## src/rtl/pipe_pkg.sv

```systemverilog
// Shared definitions for the inter-stage pipeline registers.
// Holds the skid FSM encoding, the NOP instruction and ID/EX payload slice widths.
package pipe_pkg;

    typedef enum logic [1:0] {
        EMPTY = 2'd0,
        ONE   = 2'd1,
        TWO   = 2'd2
    } skid_state_e;

    // addi x0, x0, 0
    localparam logic [31:0] INST_NOP = 32'h0000_0013;

    // ID/EX clearable payload: {ctrl, rs2, rs1, inst}
    localparam int IDEX_INST_W = 32;
    localparam int IDEX_RS1_W  = 32;
    localparam int IDEX_RS2_W  = 32;
    localparam int IDEX_CTRL_W = 32;
    localparam int IDEX_DATA_W = IDEX_INST_W + IDEX_RS1_W
                               + IDEX_RS2_W + IDEX_CTRL_W;
    localparam int IDEX_KEEP_W = 32;
    localparam int IDEX_INST_LSB = 0;

endpackage

```

## src/rtl/pipe_stage_reg.sv

```systemverilog
// Pipeline stage register with valid/ready handshake, optional 2-entry skid,
// flush and kill. The clearable field becomes NOP_DATA on bubbles; the keep
// field (e.g. the PC) survives bubbles.
// Ports: clk, rst (async, active high), flush,
//   in_valid/in_ready/in_data/in_keep/in_kill (upstream),
//   out_valid/out_ready/out_data/out_keep/out_killed (downstream),
//   occupancy (beats held).
module pipe_stage_reg
    import pipe_pkg::*;
#(
    parameter int                 DATA_W   = 128,
    parameter int                 KEEP_W   = 32,
    parameter logic [DATA_W-1:0]  NOP_DATA = '0,
    parameter bit                 SKID     = 1'b1
) (
    input  logic              clk,
    input  logic              rst,
    input  logic              flush,
    input  logic              in_valid,
    output logic              in_ready,
    input  logic [DATA_W-1:0] in_data,
    input  logic [KEEP_W-1:0] in_keep,
    input  logic              in_kill,
    output logic              out_valid,
    input  logic              out_ready,
    output logic [DATA_W-1:0] out_data,
    output logic [KEEP_W-1:0] out_keep,
    output logic              out_killed,
    output logic [1:0]        occupancy
);

    typedef struct packed {
        logic              valid;
        logic              killed;
        logic [DATA_W-1:0] data;
        logic [KEEP_W-1:0] keep;
    } entry_t;

    localparam entry_t RESET_ENTRY = '{
        valid:  1'b0,
        killed: 1'b0,
        data:   NOP_DATA,
        keep:   '0
    };

    // Empty an entry but leave its keep field for trap handling.
    function automatic entry_t vacate(input entry_t e);
        entry_t r;
        r        = e;
        r.valid  = 1'b0;
        r.killed = 1'b0;
        r.data   = NOP_DATA;
        return r;
    endfunction

    entry_t main_q;
    entry_t main_d;
    entry_t beat;
    logic   accept;
    logic   rel;

    // A killed beat still flows as a bubble carrying its keep field.
    always_comb begin
        beat.valid  = 1'b1;
        beat.killed = in_kill;
        beat.data   = in_kill ? NOP_DATA : in_data;
        beat.keep   = in_keep;
    end

    assign accept = in_valid && in_ready;
    assign rel    = main_q.valid && out_ready;

    always_ff @(posedge clk or posedge rst) begin
        if (rst) begin
            main_q <= RESET_ENTRY;
        end else begin
            main_q <= main_d;
        end
    end

    assign out_valid  = main_q.valid;
    assign out_killed = main_q.killed;
    assign out_data   = main_q.data;
    assign out_keep   = main_q.keep;

    generate
        if (SKID) begin : g_skid
            entry_t      skid_q;
            entry_t      skid_d;
            skid_state_e state_q;
            skid_state_e state_d;
            logic        in_ready_q;
            logic        in_ready_d;

            always_comb begin
                main_d  = main_q;
                skid_d  = skid_q;
                state_d = state_q;
                if (flush) begin
                    main_d  = vacate(main_q);
                    skid_d  = vacate(skid_q);
                    state_d = EMPTY;
                end else begin
                    unique case (state_q)
                        EMPTY: begin
                            if (accept) begin
                                main_d  = beat;
                                state_d = ONE;
                            end
                        end
                        ONE: begin
                            if (accept && rel) begin
                                main_d = beat;
                            end else if (accept) begin
                                skid_d  = beat;
                                state_d = TWO;
                            end else if (rel) begin
                                main_d  = vacate(main_q);
                                state_d = EMPTY;
                            end
                        end
                        TWO: begin
                            if (rel) begin
                                main_d  = skid_q;
                                skid_d  = vacate(skid_q);
                                state_d = ONE;
                            end
                        end
                        default: begin
                            main_d  = vacate(main_q);
                            skid_d  = vacate(skid_q);
                            state_d = EMPTY;
                        end
                    endcase
                end
                // Registered from the next state so TWO never sees an accept.
                in_ready_d = (state_d != TWO);
            end

            always_ff @(posedge clk or posedge rst) begin
                if (rst) begin
                    skid_q     <= RESET_ENTRY;
                    state_q    <= EMPTY;
                    in_ready_q <= 1'b1;
                end else begin
                    skid_q     <= skid_d;
                    state_q    <= state_d;
                    in_ready_q <= in_ready_d;
                end
            end

            assign in_ready  = in_ready_q;
            assign occupancy = {1'b0, main_q.valid}
                             + {1'b0, skid_q.valid};
        end else begin : g_single
            always_comb begin
                main_d = main_q;
                if (flush) begin
                    main_d = vacate(main_q);
                end else if (accept) begin
                    main_d = beat;
                end else if (rel) begin
                    main_d = vacate(main_q);
                end
            end

            assign in_ready  = !main_q.valid || out_ready;
            assign occupancy = {1'b0, main_q.valid};
        end
    endgenerate

endmodule

```

## config.mk

```make
export PLATFORM = asap7
export DESIGN_NAME = pipe_stage_reg
export DESIGN_NICKNAME = d
export VERILOG_FILES = /design/src/rtl/pipe_pkg.sv /design/src/rtl/pipe_stage_reg.sv
export SDC_FILE = /design/constraint.sdc
export NUM_CORES = 1
export LEC_CHECK = 0
export BUFFER_PORTS_ARGS = -buffer_cell BUFx2_ASAP7_75t_R
export CORE_MARGIN = 1
export CORE_UTILIZATION = 59
export CORNER = WC
export DETAILED_ROUTE_END_ITERATION = 8
export GPL_ROUTABILITY_DRIVEN = 0
export PLACE_DENSITY = 0.83
export SETUP_SLACK_MARGIN = 50.0
export SLEW_MARGIN = 20
export SYNTH_ARGS = -nofsm -noshare
export SYNTH_HDL_FRONTEND = slang
export SYNTH_SLANG_ARGS = --single-unit
```

## constraint.sdc

```tcl
# times in ps, capacitances in fF
create_clock -name clk -period 2690 [get_ports clk]
set_input_delay 134.5 -clock clk [delete_from_list [all_inputs] [get_ports clk]]
set_output_delay 134.5 -clock clk [all_outputs]
set_load 2 [all_outputs]
```

==> results_dict.tcl <==
set metrics [dict create \
    outcome "finished clean" \
    hold_viol_final 0 \
    pins_over_slew_limit 0 \
    total_leakage_power_nw 3295 \
    synth-seq-cells 327 \
    combinationalPowerShare 0.370 \
    worst_skew_pair.late_latency_ps 132 \
    synth_flop_cell "DFFASRHQNx1_ASAP7_75t_R" \
    synthTopCellsByArea "DFFASRHQNx1_ASAP7_75t_R, AOI221x1_ASAP7_75t_R, AO33x2_ASAP7_75t_R" \
    gr-total-overflow 0 \
    core_um2 508.3 \
    setup_slack_ps 1860 \
    tritoncts.num_buffers 20 \
    hold_worst_path_end "g_skid.skid_q[20]" \
    finalNetCount 2767 \
    place.port_buffers 330 \
    worst_r2r_endpoint "out_data[103]" \
    cts_htree_levels 1 \
    finalWorstPathRequiredPeriod_ps 829.8 \
    syn-mean-instance-area_um2 0.1435 \
    yosysWarnings 1 \
    cts-root-to-sink-buffers 3 \
    clkTransAtPathRegs_ps 26 \
    synth_cell_type_count 37 \
    boundaryPins 331 \
    postLayoutCoreUtil 0.6748 \
    wl_per_cell_um 2.775 \
    detail_route.iter0.violations 942 \
    postCtsHoldBufs 0 \
    power_frac_clock 0.278 \
    grt_max_degree 99 \
    max-vdd-ir-drop_uv 697.0 \
    worst_hold_slack_ps 31.84 \
    element_type_at_the_critical_path_start "flip-flop" \
    cts.root.buffer_cell "BUFx8_ASAP7_75t_R" \
    floorplan.die.width_um 24.71 \
    drt-total-wl_um 7717 \
    grt_pass1_vias 21209 \
    totalNegativeSetupSlack_ps 0 \
    cts_post_setup_buffers_inserted 0 \
    pre_cts_ws_ps 1840 \
    area_growth_from_synthesis_to_layout_pct 12.69 \
    maxCapViolations 0 \
    worst_hold_path_type "input port to flip-flop" \
    min_delay_path_depth 2 \
    tritoncts_clock_tree "built" \
    switching_power_w 0.0001170 \
    synth_cells 2121 \
    criticalPathCategory "flip-flop to flip-flop" \
    cp_capture_type "flip-flop" \
    fp.dieH_um 24.71 \
    layout.cells.most_common "INVx1_ASAP7_75t_R" \
    seq_area_frac_synth 0.4073 \
    timing.critical_path.fanout_max 80 \
    worst_slew_margin_rel 0.1132 \
    finalSetupViolations 0 \
    fin_skew_ps 13.95 \
    global_route_wire_length_before_repair_um 11740 \
    launch_instance_of_the_worst_min_delay_path "in_keep[20]" \
    post-synth-top-area-fraction 0.4073 \
    synth_async_sr_flop_share 1.000 \
    crit_share_post_route 0.3085 \
    post_synth_instance_area_um2 304.3 \
    share_of_final_layout_standard_cells_stronger_than_drive_strength_1 0.3220 \
    dr.pass1.iters 5 \
    final_cell_mix "INVx1_ASAP7_75t_R, BUFx2_ASAP7_75t_R, DFFASRHQNx1_ASAP7_75t_R, TIEHIx1_ASAP7_75t_R, OR3x1_ASAP7_75t_R" \
    reg2reg_from "g_skid.state_q[0]" \
    rsz0062_at_grt "no" \
    worstPathArrival_ps 934 \
    placed_cells_incl_taps 2727 \
    power_density_nw_per_um2 942.2 \
    max_slew.worst_pin.slew_ps 283.8 \
    seqPwrFrac 0.352 \
    fmax_ghz 1.205 \
    worst_r2r_path_depth 7 \
    cp-startpoint "g_skid.state_q[0]" \
    switching_part_of_the_total 0.3621 \
    start_util 0.5988 \
    placement_rows 83 \
    vias_post_dr 24146 \
    remaining_drc_errors 0 \
    cts_resized 0 \
    detailed_place_hpwl_um 4864 \
    routed_via_density 8.682 \
    fin_cells 2781 \
    cts_num_sinks 327 \
    yosys.area.top_type "DFFASRHQNx1_ASAP7_75t_R" \
    p_int_w 0.0002028 \
    die_area_um2 610.7 \
    globalRouteTotalUtil 0.1460 \
    antenna-diode-count 0 \
    postRouteAntennaNets 0 \
    cp.required_ps 2794 \
    r2r_setup_slack_ps 1860 \
]
metrics by stage:
step	cell area, µm²	total power [W]
after global routing	343.0	0.0003316
after detailed placement	329.8	0.0002314
after floorplan	318.6	0.0002083
after global placement	328.8	0.0002290
final	343.0	0.0003231
after CTS	338.4	0.0003195
synth_stat cells, types with 2 or more instances:
cell and count:
INVx1_ASAP7_75t_R 391, DFFASRHQNx1_ASAP7_75t_R 327, BUFx2_ASAP7_75t_R 212, OR3x1_ASAP7_75t_R 188
AND3x1_ASAP7_75t_R 138, AO33x2_ASAP7_75t_R 128, NAND2x1_ASAP7_75t_R 101, OA211x2_ASAP7_75t_R 97
AOI221x1_ASAP7_75t_R 94, OA31x2_ASAP7_75t_R 68, OA21x2_ASAP7_75t_R 66, AO21x1_ASAP7_75t_R 63
AO221x1_ASAP7_75t_R 40, AO32x1_ASAP7_75t_R 36, AO211x2_ASAP7_75t_R 32, NOR2x1_ASAP7_75t_R 32
AOI21x1_ASAP7_75t_R 31, BUFx3_ASAP7_75t_R 20, BUFx4f_ASAP7_75t_R 14, BUFx12f_ASAP7_75t_R 11
BUFx6f_ASAP7_75t_R 6, INVx2_ASAP7_75t_R 4, AND2x2_ASAP7_75t_R 2, AND2x4_ASAP7_75t_R 2
AND4x1_ASAP7_75t_R 2, AND5x2_ASAP7_75t_R 2, AOI211x1_ASAP7_75t_R 2, OAI21x1_ASAP7_75t_R 2
OAI22x1_ASAP7_75t_R 2
worst max path at each step:
| stage | end | slack [ps] | depth (start not counted) |
|---|---|---|---|
| after floorplan | in_ready | 575 | 1 |
| final | out_data[103] | 1860 | 7 |
| after CTS | out_data[103] | 1831 | 6 |
| after detailed placement | out_data[92] | 1840 | 6 |
| after global placement | out_keep[4] | 1860 | 7 |
| after global routing | out_data[84] | 1838 | 7 |
cell families after synthesis:
logic type	share of synthesized area
buf+inv	0.1317
flops	0.4073
other cells	0.0001437
xor+xnor	0.0005270
compound gates	0.3229
simple gates	0.1374
critical path: stages, from the launching register on:
cell	delay, ps
DFFASRHQNx1_ASAP7_75t_R	152
INVx5_ASAP7_75t_R	110
OA211x2_ASAP7_75t_R	107
AOI221x1_ASAP7_75t_R	64
BUFx3_ASAP7_75t_R	92
BUFx12f_ASAP7_75t_R	51
BUFx3_ASAP7_75t_R	120
AOI221x1_ASAP7_75t_R	76
area by class of cell:
type / instances / area, µm²
Timing Repair Buffer: 395 / 33.37
Tap cell: 166 / 4.841
Multi-Input combinational cell: 1133 / 140.3
Clock inverter: 6 / 0.7873
Clock buffer: 30 / 7.757
Inverter: 397 / 17.66
Tie cell: 327 / 14.30
Sequential cell: 327 / 124.0
Fill cell: 2409 / 165.3
state kept, by name, summed over array words and instances (netlist names):
name            count
g_skid.skid_q     162
g_skid.state_q      2
in_ready            1
out_data          128
out_keep           32
out_killed          1
out_valid           1
layer usage:
layer / up-vias / GRT usage / wire length [µm] / share of wire
M1: 8275 / - / - / -
M5: 0 / 0.03788 / 310 / 0.040
M7: - / 0 / 0 / 0
M6: 0 / 0 / 0 / 0
M3: 2619 / 0.2888 / 3708 / 0.48
M2: 12978 / 0.3470 / 2320 / 0.30
M4: 274 / 0.04668 / 1377 / 0.18
power by group through the flow:
stage	combinational, W	clock, W	sequential [W]
2_1_floorplan	0.0000940	0	0.000114
3_3_place_gp	0.000114	0	0.000115
3_5_place_dp	0.000116	0	0.000115
6_report	0.000120	0.0000899	0.000114
4_1_cts	0.000116	0.0000895	0.000114
5_1_grt	0.000124	0.0000929	0.000114
No activity file was read; power rests on OpenSTA's default activity.
